**config.mk**
```make
export PLATFORM = asap7
export DESIGN_NAME = icache_refill_ctrl
export DESIGN_NICKNAME = d
export VERILOG_FILES = /design/src/rtl/icache_refill_ctrl.sv
export SDC_FILE = /design/constraint.sdc
export NUM_CORES = 1
export LEC_CHECK = 0
export BUFFER_PORTS_ARGS = -buffer_cell BUFx2_ASAP7_75t_R
export CORE_ASPECT_RATIO = 0.5
export CORE_MARGIN = 0.5
export CORE_UTILIZATION = 28
export CORNER = WC
export CTS_BUF_LIST = BUFx8_ASAP7_75t_R
export DETAILED_ROUTE_END_ITERATION = 10
export HOLD_SLACK_MARGIN = 3.0
export PLACE_DENSITY = 0.66
export SETUP_SLACK_MARGIN = 5.0
export SLEW_MARGIN = 30
export SYNTH_ARGS = -nofsm -noshare
export SYNTH_HDL_FRONTEND = slang
export SYNTH_SLANG_ARGS = --single-unit
```
**constraint.sdc**
```tcl
# times in ps, capacitances in fF
create_clock -name clk -period 330 [get_ports clk]
set_input_delay 16.5 -clock clk [delete_from_list [all_inputs] [get_ports clk]]
set_output_delay 16.5 -clock clk [all_outputs]
set_load 2 [all_outputs]
```
**src/rtl/icache_refill_ctrl.sv**
```systemverilog
// ICache line refill: one 4-beat INCR AXI4 read burst per miss, beats forwarded to the return buffer.
// Optional macro ICACHE_REFILL_RRESP_CHECK_EN enables the sticky refill_err flag.
module icache_refill_ctrl #(
    parameter int          ADDR_W   = 32,
    parameter logic [3:0]  ARID_VAL = 4'd0,
    parameter int          BEATS    = 4
) (
    input  logic              clk,
    input  logic              rst,
    input  logic              req_valid,
    output logic              req_ready,
    input  logic [ADDR_W-1:0] req_addr,
    output logic [ADDR_W-1:0] araddr,
    output logic [7:0]        arlen,
    output logic [2:0]        arsize,
    output logic [1:0]        arburst,
    output logic [3:0]        arid,
    output logic              arvalid,
    input  logic              arready,
    input  logic [31:0]       rdata,
    input  logic [1:0]        rresp,
    input  logic              rlast,
    input  logic              rvalid,
    output logic              rready,
    output logic              buf_rvalid,
    output logic              buf_rlast,
    output logic [31:0]       buf_rdata,
    output logic              refill_done,
    output logic              refill_err
);

    typedef enum logic [1:0] {S_IDLE, S_AR, S_R, S_DONE} state_t;

    state_t              r_state, w_state_nxt;
    logic [ADDR_W-1:0]   r_addr;
    logic [1:0]          r_cnt;
    logic                w_accept;
    logic                w_beat;
    logic                w_last_beat;
    logic                w_unused_lo;

    assign w_unused_lo = ^req_addr[3:0];

    assign arlen   = 8'(BEATS - 1);
    assign arsize  = 3'b010;
    assign arburst = 2'b01;
    assign arid    = ARID_VAL;
    assign araddr  = r_addr;

    assign w_accept    = (r_state == S_IDLE) && req_valid;
    assign w_beat      = (r_state == S_R) && rvalid;
    // Completion is decided by beat count alone; rlast only feeds the error check.
    assign w_last_beat = w_beat && (r_cnt == 2'(BEATS - 1));

    always_comb begin
        w_state_nxt = r_state;
        req_ready   = 1'b0;
        arvalid     = 1'b0;
        rready      = 1'b0;
        buf_rvalid  = 1'b0;
        buf_rlast   = 1'b0;
        buf_rdata   = rdata;
        refill_done = 1'b0;
        case (r_state)
            S_IDLE: begin
                req_ready = 1'b1;
                if (req_valid) w_state_nxt = S_AR;
            end
            S_AR: begin
                arvalid = 1'b1;
                if (arready) w_state_nxt = S_R;
            end
            S_R: begin
                rready     = 1'b1;
                buf_rvalid = w_beat;
                buf_rlast  = w_last_beat;
                if (w_last_beat) w_state_nxt = S_DONE;
            end
            S_DONE: begin
                refill_done = 1'b1;
                w_state_nxt = S_IDLE;
            end
            default: w_state_nxt = S_IDLE;
        endcase
    end

    always_ff @(posedge clk or posedge rst) begin
        if (rst) begin
            r_state <= S_IDLE;
            r_addr  <= '0;
            r_cnt   <= 2'd0;
        end else begin
            r_state <= w_state_nxt;
            if (w_accept) begin
                r_addr <= {req_addr[ADDR_W-1:4], 4'b0000};
                r_cnt  <= 2'd0;
            end else if (w_beat) begin
                r_cnt  <= r_cnt + 2'd1;
            end
        end
    end

`ifdef ICACHE_REFILL_RRESP_CHECK_EN
    logic r_err;
    logic w_beat_err;

    assign w_beat_err = w_beat && ((rresp != 2'b00) || (rlast != (r_cnt == 2'(BEATS - 1))));

    always_ff @(posedge clk or posedge rst) begin
        if (rst)             r_err <= 1'b0;
        else if (w_accept)   r_err <= 1'b0;
        else if (w_beat_err) r_err <= 1'b1;
    end

    assign refill_err = r_err;
`else
    logic w_unused_resp;
    assign w_unused_resp = ^{rresp, rlast};
    assign refill_err    = 1'b0;
`endif

endmodule

```
Yosys cells after proc, flatten, opt, wreduce, memory -nomap -nowiden
Cells that the tools add are included.
{"block": "word_totals", "ff_bits": 32, "inputBits": 72, "out_inout_bits": 88}
{"block": "op_classes", "addsub": 1, "eq_ne": 7, "n_mux": 12, "n_reduce_logical": 6}
{"cell": "$mux 2", "count": 5}
{"cell": "$pmux 2 s4", "count": 1}
{"cell": "$eq 2x2->1 const B", "count": 3}
{"cell": "$mux 1", "count": 6}
{"cell": "$ne 2x2->1 const B", "count": 3}
{"cell": "$logic_and 1x1->1", "count": 3}
{"cell": "$reduce_and 3->1", "count": 1}
{"cell": "$add 2x1->2 const B", "count": 1}
{"cell": "$eq 2x1->1 const B", "count": 1}
{"cell": "$logic_not 2->1", "count": 1}
{"cell": "$reduce_bool 2->1", "count": 1}

Logic depth before layout (Yosys ltp)
Gate-level depths: netlist (run 1).
{"block": "logic_depth", "word_depth": 5, "depth_mapped": 5}

Worst setup path after synthesis (run 1)
OpenSTA, ideal clock, no wires.
{"block": "synth_path", "kind": "reg2reg", "from": "register r_state[0]", "to": "register r_addr[10], in the netlist araddr[10]", "arrival_time_ps": 284.8, "slack_ps": 10.9, "path_stages_with_launch": 5, "n_path_buf": 1, "cell_sequence": "DFFASRHQNx1 -> AND2x4 -> NAND2x1 -> BUFx2 -> OA21x2"}
{"block": "synth_via", "elab_chain_cells": 2}
{"item": "start: declaration", "line": "34", "text": "state_t r_state, w_state_nxt;"}
{"item": "start signal: assignment", "line": "93", "text": "r_state <= w_state_nxt;"}
{"item": "$logic_not 2->1", "line": "50", "text": "assign w_accept = (r_state == S_IDLE) && req_valid;"}
{"item": "$logic_and 1x1->1", "line": "50"}
{"item": "end signal: assignment", "line": "95", "text": "r_addr <= {req_addr[ADDR_W-1:4], 4'b0000};"}
{"item": "end: declaration", "line": "35", "text": "logic [ADDR_W-1:0] r_addr;"}
Every way passes these cells.
A chain may end at the register's enable or synchronous reset.

Worst setup path after layout (run 1)
{"block": "layout_path", "from": "register r_state[0]", "to": "output buf_rlast"}
{"block": "layout_via", "elab_chain_cells": 4}
{"item": "$eq 2x2->1 (*)", "line": "51, 64"}
{"item": "$logic_and 1x1->1", "line": "51", "text": "assign w_beat = (r_state == S_R) && rvalid;"}
{"item": "$logic_and 1x1->1", "line": "53", "text": "assign w_last_beat = w_beat && (r_cnt == 2'(BEATS - 1));"}
{"item": "$mux 1 (*)", "line": "64", "text": "case (r_state)"}
{"item": "end: declaration", "line": "26", "text": "output logic buf_rlast,"}
Mark *: on every way between the ends. The rest lies on a longest branch, timed or not.

==> summary.md, run 1 <==
| Metric | Value |
|---|---|
| Hold depth | `3` |
| Rows | `24` |
| TritonCTS Buffers | `5` |
| HP Class | `in2reg` |
| Final-report hold violation count | `0` |
| H-tree depth | `2` |
| Hold endpoint | `araddr[31]` |
| Final worst slack | `-1.14 ps` |
| Syn avg cell area | `~0.13 um2` |
| # IOs | `160` |
| # diodes | `0` |
| Nets | `380` |
| Clk buf depth | `2` |
| Synth-to-layout area growth | `33.8%` |
| Placed cell area | `29.8 um2` |
| DRC viols | `0` |
| WL/cell | `1.47 um` |
| RR Startpoint | `r_state[1]` |
| Share of cells above drive strength 1 | `about 52%` |
| Worst-case reg-to-reg path depth | `5` |
| Violated checks | `negative setup slack` |
| Drt total wl | `about 520 um` |
| Die Wd | `between 10 and 15 um` |
| Worst Path Arrival | `between 300 and 400 ps` |
| Final setup fails | `1` |
| Core Util, Final | `roughly 39%` |
| Critical Path RT | `roughly 310 ps` |
| Slew Limit Fails | `0` |
| CTS Root Buffer Type | `BUFx8` |
| Crit end category | `output port` |
| CTS tree | `done` |
| Cell mode on critical path | `INVx2` |
| Worst hold start | `req_addr[31]` |
| DRT Pass-1 Iters | `3` |
| Leak | `about 330 nW` |
| Die Ht | `between 7 and 8 um` |
| Crit Path Max Fanout | `2` |
| Synth warnings | `1` |
| Clk sink count | `32` |
| Critical path's slowest cell | `DFFASRHQNx1` |
| Pwr Density | `between 15000 and 20000 nW/um2` |
| All-Layer GR Usage | `between 5 and 6%` |
| DIE AREA | `roughly 110 um2` |
| Yosys cell types | `20` |
| Critical path startpoint category | `register` |
| Initial core utilization | `29.3%` |
| Core area | `around 87 um2` |
| R2R Path End | `r_cnt[1]` |
| Worst Tran Pin Value | `a little over 100 ps` |
| Via density | `~5.5` |
| Vias in the first global route | `approximately 2000` |
| Post-Place Setup Slack | `about 25 ps` |
| Post-DRT Antenna Nets | `0` |
| Clk_skew | `between 1 and 1.5 ps` |
| Port Buffers | `66` |
| Max_cap viols | `0` |
| Gr ovfl total | `0` |
| Worst path max stage delay | `between 90 and 100 ps` |
| Relative slew slack | `around two thirds` |
| Fin area | `34.2 um2` |
| Placer's final routability congestion estimate | `0.542` |
| Vias | `a little under 2000` |
| Status | `finished with violations` |
| DR iter-0 viols | `19` |
| Clock latency on the worst-skew pair | `around 64 ps` |
| Seq/Total Area, Yosys | `a little under half` |
| Peak supply drop | `about 2.6 mV` |
| DP Wirelength | `between 300 and 400 um` |
| Most frequent cells in the layout | `100 x BUFx2, 36 x TIEHIx1, 32 x DFFASRHQNx1` |
| #FFs+latches synth | `32` |
| Worst setup path class | `reg2out` |
| Most common cell after layout, fill and taps aside | `BUFx2` |
| Clock Pin Slew Worst Setup and Hold Paths | `20 ps` |
| Pin count of the biggest net entering global routing | `33` |
| RSZ-0062 raised after global routing | `yes` |
| First-pass GRT wire length | `834 um` |
| Fmax | `slightly above 3000 MHz` |
| Tmin final | `331 ps` |
| Worst R2R Setup Slack | `13 ps` |
| Crit-path cells | `INVx2 -> OR4x1 -> OR2x2 -> INVx2 -> BUFx6f` |
| Post-Syn Area | `between 20 and 30 um2` |
| Final period util | `100%` |
| Mapped Cells | `roughly 200` |
per-layer routing:
layer  routed length, um  vias to the layer above  global-route usage, %  part of all wire (%)
M3                   259                      149                   12.3                    50
M2                   171                      958                   10.7                    33
M1                     -                      725                      -                     -
M7                     0                        -                      0                     0
M6                     0                        0                      0                     0
M4                    42                      115                   1.86                   8.0
M5                    49                        0                   3.73                   9.4
cells in the mapped netlist:
library cell | instances | area [um2]
AND2x4 | 1 | 0.146
AND2x2 | 3 | 0.262
BUFx6f | 1 | 0.146
BUFx2 | 61 | 4.45
OR3x1 | 1 | 0.0875
DFFASRHQNx1 | 32 | 12.1
AO21x1 | 29 | 2.54
AND3x2 | 2 | 0.204
OA21x2 | 28 | 2.86
NAND3x2 | 1 | 0.292
TIEHIx1 | 1 | 0.0437
INVx2 | 2 | 0.117
OR2x2 | 1 | 0.0875
INVx1 | 31 | 1.36
NOR2x1 | 1 | 0.0875
TIELOx1 | 1 | 0.0437
XNOR2x2 | 1 | 0.160
NAND2x1 | 2 | 0.175
OR4x1 | 1 | 0.102
BUFx12f | 1 | 0.262
sequential cells by signal, indices dropped and copies added (netlist names):
| signal | cells |
|---|---|
| araddr | 28 |
| r_cnt | 2 |
| r_state | 2 |
worst max path at each step:
stage               start    endpoint  slack (ps)  cells past startpoint
3_3_place_gp   r_state[1]    r_cnt[0]          30                      5
5_1_grt        r_state[0]   buf_rlast         -12                      5
6_report       r_state[0]   buf_rlast          -1                      5
3_5_place_dp   r_state[1]    r_cnt[0]          25                      5
2_1_floorplan  r_state[0]  araddr[10]          11                      4
4_1_cts        r_state[1]   buf_rlast          -5                      4
cell type report:
| type | instances | area, um2 |
|---|---|---|
| tie | 54 | 2.36 |
| multi-input combinational | 71 | 7.06 |
| sequential | 32 | 12.1 |
| fill | 398 | 53.0 |
| tap | 48 | 1.40 |
| clock inverter | 2 | 0.102 |
| timing repair buffer | 111 | 8.75 |
| inverter | 33 | 1.50 |
| clock buffer | 5 | 0.875 |
logic make-up (layout without fill, tap and decap cells):
logic type      after synthesis  after routing  synth area share, %
buf+inv                      96            151                 24.8
compound gates               57             57                 21.1
flops                        32             32                 47.5
simple gates                 13             13                 5.65
other cells                   2             54                0.342
xor+xnor                      1              1                0.628
power by group:
group	leakage [nW]	switching, mW	total, mW	internal, mW
logic	229	0.138	0.294	0.156
clock network	17.6	0.0292	0.0705	0.0412
registers	82.9	0.0145	0.175	0.160
total	329	0.182	0.540	0.357
critical path, delay by kind of cell, from the launching register on:
kind | cells | cell delay (ps)
DFF | 1 | 91
buffers and inverters | 3 | 54
and+or+nand+nor | 2 | 104
per-stage QoR:
step / hold WS, ps / setup TNS (ps) / std cells / power [mW]
floorplan: 27.1 / 0 / 253 / 0.393
global placement: 33.0 / 0 / 311 / 0.445
detailed placement: 33.0 / 0 / 311 / 0.449
CTS: 9.57 / -5.89 / 350 / 0.528
global route: 10.4 / -20.6 / 356 / 0.559
finish: 11.7 / -1.14 / 356 / 0.540
repair_timing:
action                                  CTS  global route
gates cloned                              0             1
setup buffers                             3             1
pin swaps                                 2             1
hold buffers                             29             2
hold endpoints to repair                 30            10
endpoints found under the setup margin    2            23
resized for setup                         6             7
Power figures use the tool's default switching activity.
==> inputs of run 2 (changes only) <==
- PLACE_DENSITY: 0.66 -> 0.71
==> run 2 against run 1 <==
  * The run still ends with negative setup slack unresolved
  * Critical path depth down 1
  * Die area unchanged
  * Via count is 1.5% higher
  * Fmax is 1.9% lower
  * Largest power group unchanged
==> summary.md, run 2 (synthesized netlist as in run 1, its figures left out) <==
| Metric | Value |
|---|---|
| Status | `finished with violations` |
| Violated checks | `negative setup slack` |
| Post-DRT Antenna Nets | `0` |
| CTS tree | `done` |
| Final worst slack | `-7.66 ps` |
| M4 Track Usage GR | `approximately 2.2%` |
| R2R Path End | `r_cnt[0]` |
| Global route hottest layer | `M3` |
| Clk sink count | `32` |
| Most common cell after layout, fill and taps aside | `BUFx2` |
| Setup crit end | `buf_rvalid` |
| DRT Pass-1 Iters | `3` |
| Synth-to-layout area growth | `39.2%` |
| Clk buf depth | `2` |
| Crit Path Max Fanout | `4` |
| Fin cells | `around 370` |
| Worst R2R Setup Slack | `roughly 2.8 ps` |
| Via density | `5.42` |
| Share of cells above drive strength 1 | `52.7%` |
| Pwr Density | `16100 nW/um2` |
| DP Wirelength | `roughly 360 um` |
| Vias in the first global route | `around 1900` |
| Final period util | `102%` |
| Clk_skew | `between 3 and 4 ps` |
| Critical path startpoint category | `register` |
| Rows | `24` |
| Nets | `about 390` |
| Register Area | `12.1 um2` |
| Worst-case reg-to-reg path depth | `5` |
| Fmax | `2960 MHz` |
| CTS Root Buffer Type | `BUFx8` |
| # diodes | `0` |
| Worst Tran Pin Value | `103 ps` |
| Gr ovfl total | `0` |
| Drt total wl | `about 550 um` |
| # IOs | `160` |
| Fin area | `~36 um2` |
| Critical Path RT | `roughly 310 ps` |
| Initial core utilization | `between 20% and 30%` |
| RSZ-0062 raised after global routing | `yes` |
| Die Wd | `around 15 um` |
| Max reg flops | `28` |
| RR Startpoint | `r_state[0]` |
| Die Ht | `7.75 um` |
| Setup crit start | `r_state[0]` |
| Pin count of the biggest net entering global routing | `33` |
| Max_cap viols | `0` |
| DIE AREA | `~110 um2` |
| Placer's final routability congestion estimate | `0.527` |
| Crit end category | `output port` |
| Vias | `slightly below 2000` |
| First-pass GRT wire length | `just over 800 um` |
| DR iter-0 viols | `33` |
| Clock Pin Slew Worst Setup and Hold Paths | `21 ps` |
| Final setup fails | `3` |
| M3 Usage GRT | `11.3%` |
| Multi-input logic area | `~7.2 um2` |
| Peak supply drop | `3.12 mV` |
| Tmin final | `about 340 ps` |
| Leak | `between 300 and 400 nW` |
| DRC viols | `0` |
| Post-Place Setup Slack | `around 8.8 ps` |
| Clock latency on the worst-skew pair | `65 ps` |
| H-tree depth | `2` |
| Worst Path Arrival | `321 ps` |
| TritonCTS Buffers | `5` |
| Fill cells | `440` |
| Worst setup path class | `reg2out` |
| Core Util, Final | `roughly two fifths` |
| Core area | `87.1 um2` |
| Hold Slack | `about 11 ps` |
| All-Layer GR Usage | `5.80%` |
| M2 Track Usage GR | `between 10% and 20%` |
| Most frequent cells in the layout | `100 x BUFx2, 36 x TIEHIx1, 32 x INVx1, 32 x DFFASRHQNx1, 29 x AO21x1` |
| Slew Limit Fails | `0` |
| Final-report hold violation count | `0` |
| WL/cell | `roughly 1.5 um` |
| Placed cell area | `29.8 um2` |
| Relative slew slack | `roughly 68%` |
| Placed cells | `309` |
| Port Buffers | `66` |
| HP Class | `in2reg` |
==> run 2: cell types whose count changed in the layout (fill, tap and decap cells not counted), sizes merged <==
cell / before / now
BUF: 116 / 125
==> run 2: power breakdown <==
group	total (mW)	switching, mW	internal [mW]	leakage [nW]
logic	0.320	0.146	0.174	256
clock network	0.0792	0.0302	0.0490	20.5
registers	0.174	0.0142	0.160	82.9
==> run 2: cell type report <==
class / instances / area share (%)
Sequential cell: 32 / 34.1
Timing Repair Buffer: 119 / 27.6
Multi-Input combinational cell: 71 / 20.3
Tie cell: 54 / 6.64
Inverter: 33 / 4.22
Tap cell: 48 / 3.94
Clock buffer: 6 / 2.95
Clock inverter: 2 / 0.246
==> run 2: worst min path at each step <==
stage / startpoint / end / slack, ps / cells after the start
final: req_addr[14] / araddr[14] / 11 / 3
after global routing: req_addr[24] / araddr[24] / 10 / 3
after CTS: rst / araddr[31] / 9 / 2
after global placement: rdata[11] / buf_rdata[11] / 33 / 0
after detailed placement: rdata[11] / buf_rdata[11] / 33 / 0
after floorplan: arready / r_state[1] / 27 / 1
==> run 2: critical path: stages, from the launching register on <==
cell	delay, ps
DFFASRHQNx1	99
BUFx2	43
BUFx2	41
AND3x4	46
BUFx6f	27
==> run 2: through the flow <==
step           power (mW)  TNS, ps
2_1_floorplan       0.393        0
3_3_place_gp        0.444        0
3_5_place_dp        0.447        0
4_1_cts             0.550    -7.41
5_1_grt             0.594    -40.4
6_report            0.574    -22.0
==> run 2: layer usage <==
layer / part of all wire, % / wire length (um)
M7: 0 / 0
M6: 0 / 0
M5: 12 / 67
M4: 7.4 / 41
M3: 46 / 255
M2: 34 / 188
==> run 2: what timing repair did <==
item                                    CTS  global route
gates cloned                              1             2
pin swaps                                 2             3
endpoints found under the hold margin    30             9
gates resized for setup                   5            15
setup buffers                             7             5
hold buffers                             29             2
endpoints found under the setup margin    2            28
==> inputs of run 3 (changes only) <==
--- a/constraint.sdc
+++ b/constraint.sdc
@@ -4,2 +4,2 @@
 set_output_delay 16.5 -clock clk [all_outputs]
-set_load 2 [all_outputs]
+set_load 10 [all_outputs]
==> run 3 against run 2 <==
  * Critical endpoint is now buf_rlast
  * The run still ends with negative setup slack unresolved
  * Fmax is 3.4% lower
  * Utilization is 0.23 points lower
  * Power is 27% higher
  * Register-to-register slack better by 12 ps
  * Critical path depth is 1 higher
  * Worst hold slack worse by 0.54 ps
  * Routed wire length is 9.0% lower
  * Sequential power hardly changed
  * Count of clock-buffer cells in the layout stayed put
  * Cell count is 0.55% lower
  * Sequential share of layout area is 0.20 points higher
==> summary.md, run 3 (synthesized netlist as in run 1, its figures left out) <==
| Metric | Value |
|---|---|
| Status | `finished with violations` |
| Violated checks | `negative setup slack` |
| Pwr Total | `728 uW` |
| Placed cell area | `30.0 um2` |
| Die Wd | `~15 um` |
| Slew Limit Fails | `0` |
| Crit Path Max Fanout | `3` |
| Max reg flops | `28` |
| Worst Tran Pin Value | `roughly 110 ps` |
| Via density | `~5.3` |
| Register Area | `roughly 12 um2` |
| Port Buffers | `66` |
| H-tree depth | `2` |
| WL/cell | `about 1.4 um` |
| HP Class | `in2async` |
| Relative slew slack | `around two thirds` |
| CTS tree | `done` |
| Worst-case reg-to-reg path depth | `6` |
| Gr ovfl total | `0` |
| DR iter-0 viols | `44` |
| DIE AREA | `around 110 um2` |
| Clk_skew | `~2.1 ps` |
| RSZ-0062 raised after global routing | `yes` |
| Core Util, Final | `between 40% and 50%` |
| Setup TNS | `-19.4 ps` |
| Worst Path Arrival | `approximately 330 ps` |
| Pwr Density | `around 21000 nW/um2` |
| Leak | `approximately 350 nW` |
| Pin count of the biggest net entering global routing | `33` |
| Placer's final routability congestion estimate | `0.515` |
| Core area | `between 80 and 90 um2` |
| Hold Slack | `10.8 ps` |
| # IOs | `160` |
| Clock Pin Slew Worst Setup and Hold Paths | `roughly 20 ps` |
| Clk buf depth | `2` |
| # diodes | `0` |
| Placed cells | `just over 300` |
| Vias in the first global route | `approximately 2000` |
| Most frequent cells in the layout | `100 x BUFx2, 36 x TIEHIx1, 32 x DFFASRHQNx1` |
| First-pass GRT wire length | `788 um` |
| Fin cells | `roughly 360` |
| R2R Path End | `araddr[10]` |
| DP Wirelength | `roughly 350 um` |
| Clk sink count | `32` |
| Post-DRT Antenna Nets | `0` |
| Peak supply drop | `between 3 and 4 mV` |
| Multi-input logic area | `about 7.2 um2` |
| Nets | `386` |
| Vias | `1933` |
| Fill cells | `443` |
| Fin area | `35.3 um2` |
| Critical path startpoint category | `register` |
| Critical Path RT | `314 ps` |
| Fmax | `between 2000 and 3000 MHz` |
| RR Startpoint | `r_state[0]` |
| Die Ht | `around 7.8 um` |
| All-Layer GR Usage | `~5.5%` |
| Synth-to-layout area growth | `38.4%` |
| Crit end category | `output port` |
| Final period util | `106%` |
| CTS Root Buffer Type | `BUFx8` |
| Most common cell after layout, fill and taps aside | `BUFx2` |
| TritonCTS Buffers | `5` |
| Worst R2R Setup Slack | `around 15 ps` |
| Drt total wl | `roughly 500 um` |
| Worst setup path class | `reg2out` |
| Share of cells above drive strength 1 | `between 50% and 60%` |
| Rows | `24` |
| Initial core utilization | `between 20% and 30%` |
| Final setup fails | `1` |
| DRC viols | `0` |
| Post-Place Setup Slack | `14.2 ps` |
| Max_cap viols | `0` |
| Tmin final | `349 ps` |
| Final-report hold violation count | `0` |
| Clock latency on the worst-skew pair | `~65 ps` |
| DRT Pass-1 Iters | `2` |
| Final worst slack | `-19.4 ps` |
## run 3: worst max-delay path, cell delays in order, from the launching register on
cell and delay (ps):
DFFASRHQNx1 98, INVx2 18, OR4x1 62, OR2x2 42
INVx2 14, BUFx6f 33
## run 3: where the power goes
group / total (mW) / switching (mW) / internal [mW]
clock network: 0.0788 / 0.0298 / 0.0490
logic: 0.475 / 0.297 / 0.178
registers: 0.175 / 0.0144 / 0.160
## run 3: cell type report
cell class | instances | area share [%]
Tap cell | 48 | 3.96
Sequential cell | 32 | 34.3
Tie cell | 54 | 6.68
Clock inverter | 2 | 0.248
Clock buffer | 6 | 2.97
Inverter | 33 | 4.25
Timing Repair Buffer | 117 | 27.3
Multi-Input combinational cell | 71 | 20.3
## run 3: what timing repair did
| action | CTS | global route |
|---|---|---|
| setup buffers | 7 | 2 |
| hold buffers | 29 | 2 |
| endpoints found under the setup margin | 5 | 11 |
| gates resized for setup | 15 | 3 |
| hold endpoints to repair | 30 | 12 |
| cloned | 0 | 1 |
| pin swaps | 2 | 2 |
## run 3: worst max path at each step
stage,to,startpoint,slack [ps]
finish,buf_rlast,r_state[0],-19
floorplan,araddr[10],r_state[0],7
global route,buf_rlast,r_state[0],-28
CTS,buf_rlast,r_state[0],-20
detailed placement,buf_rlast,r_state[0],14
global placement,buf_rlast,r_state[0],14
## run 3: routing by layer
metal	routed length [um]	track usage, %
M4	43	2.04
M2	167	10.1
M6	0	0.245
M7	0	0
M3	231	11.1
M5	59	3.69
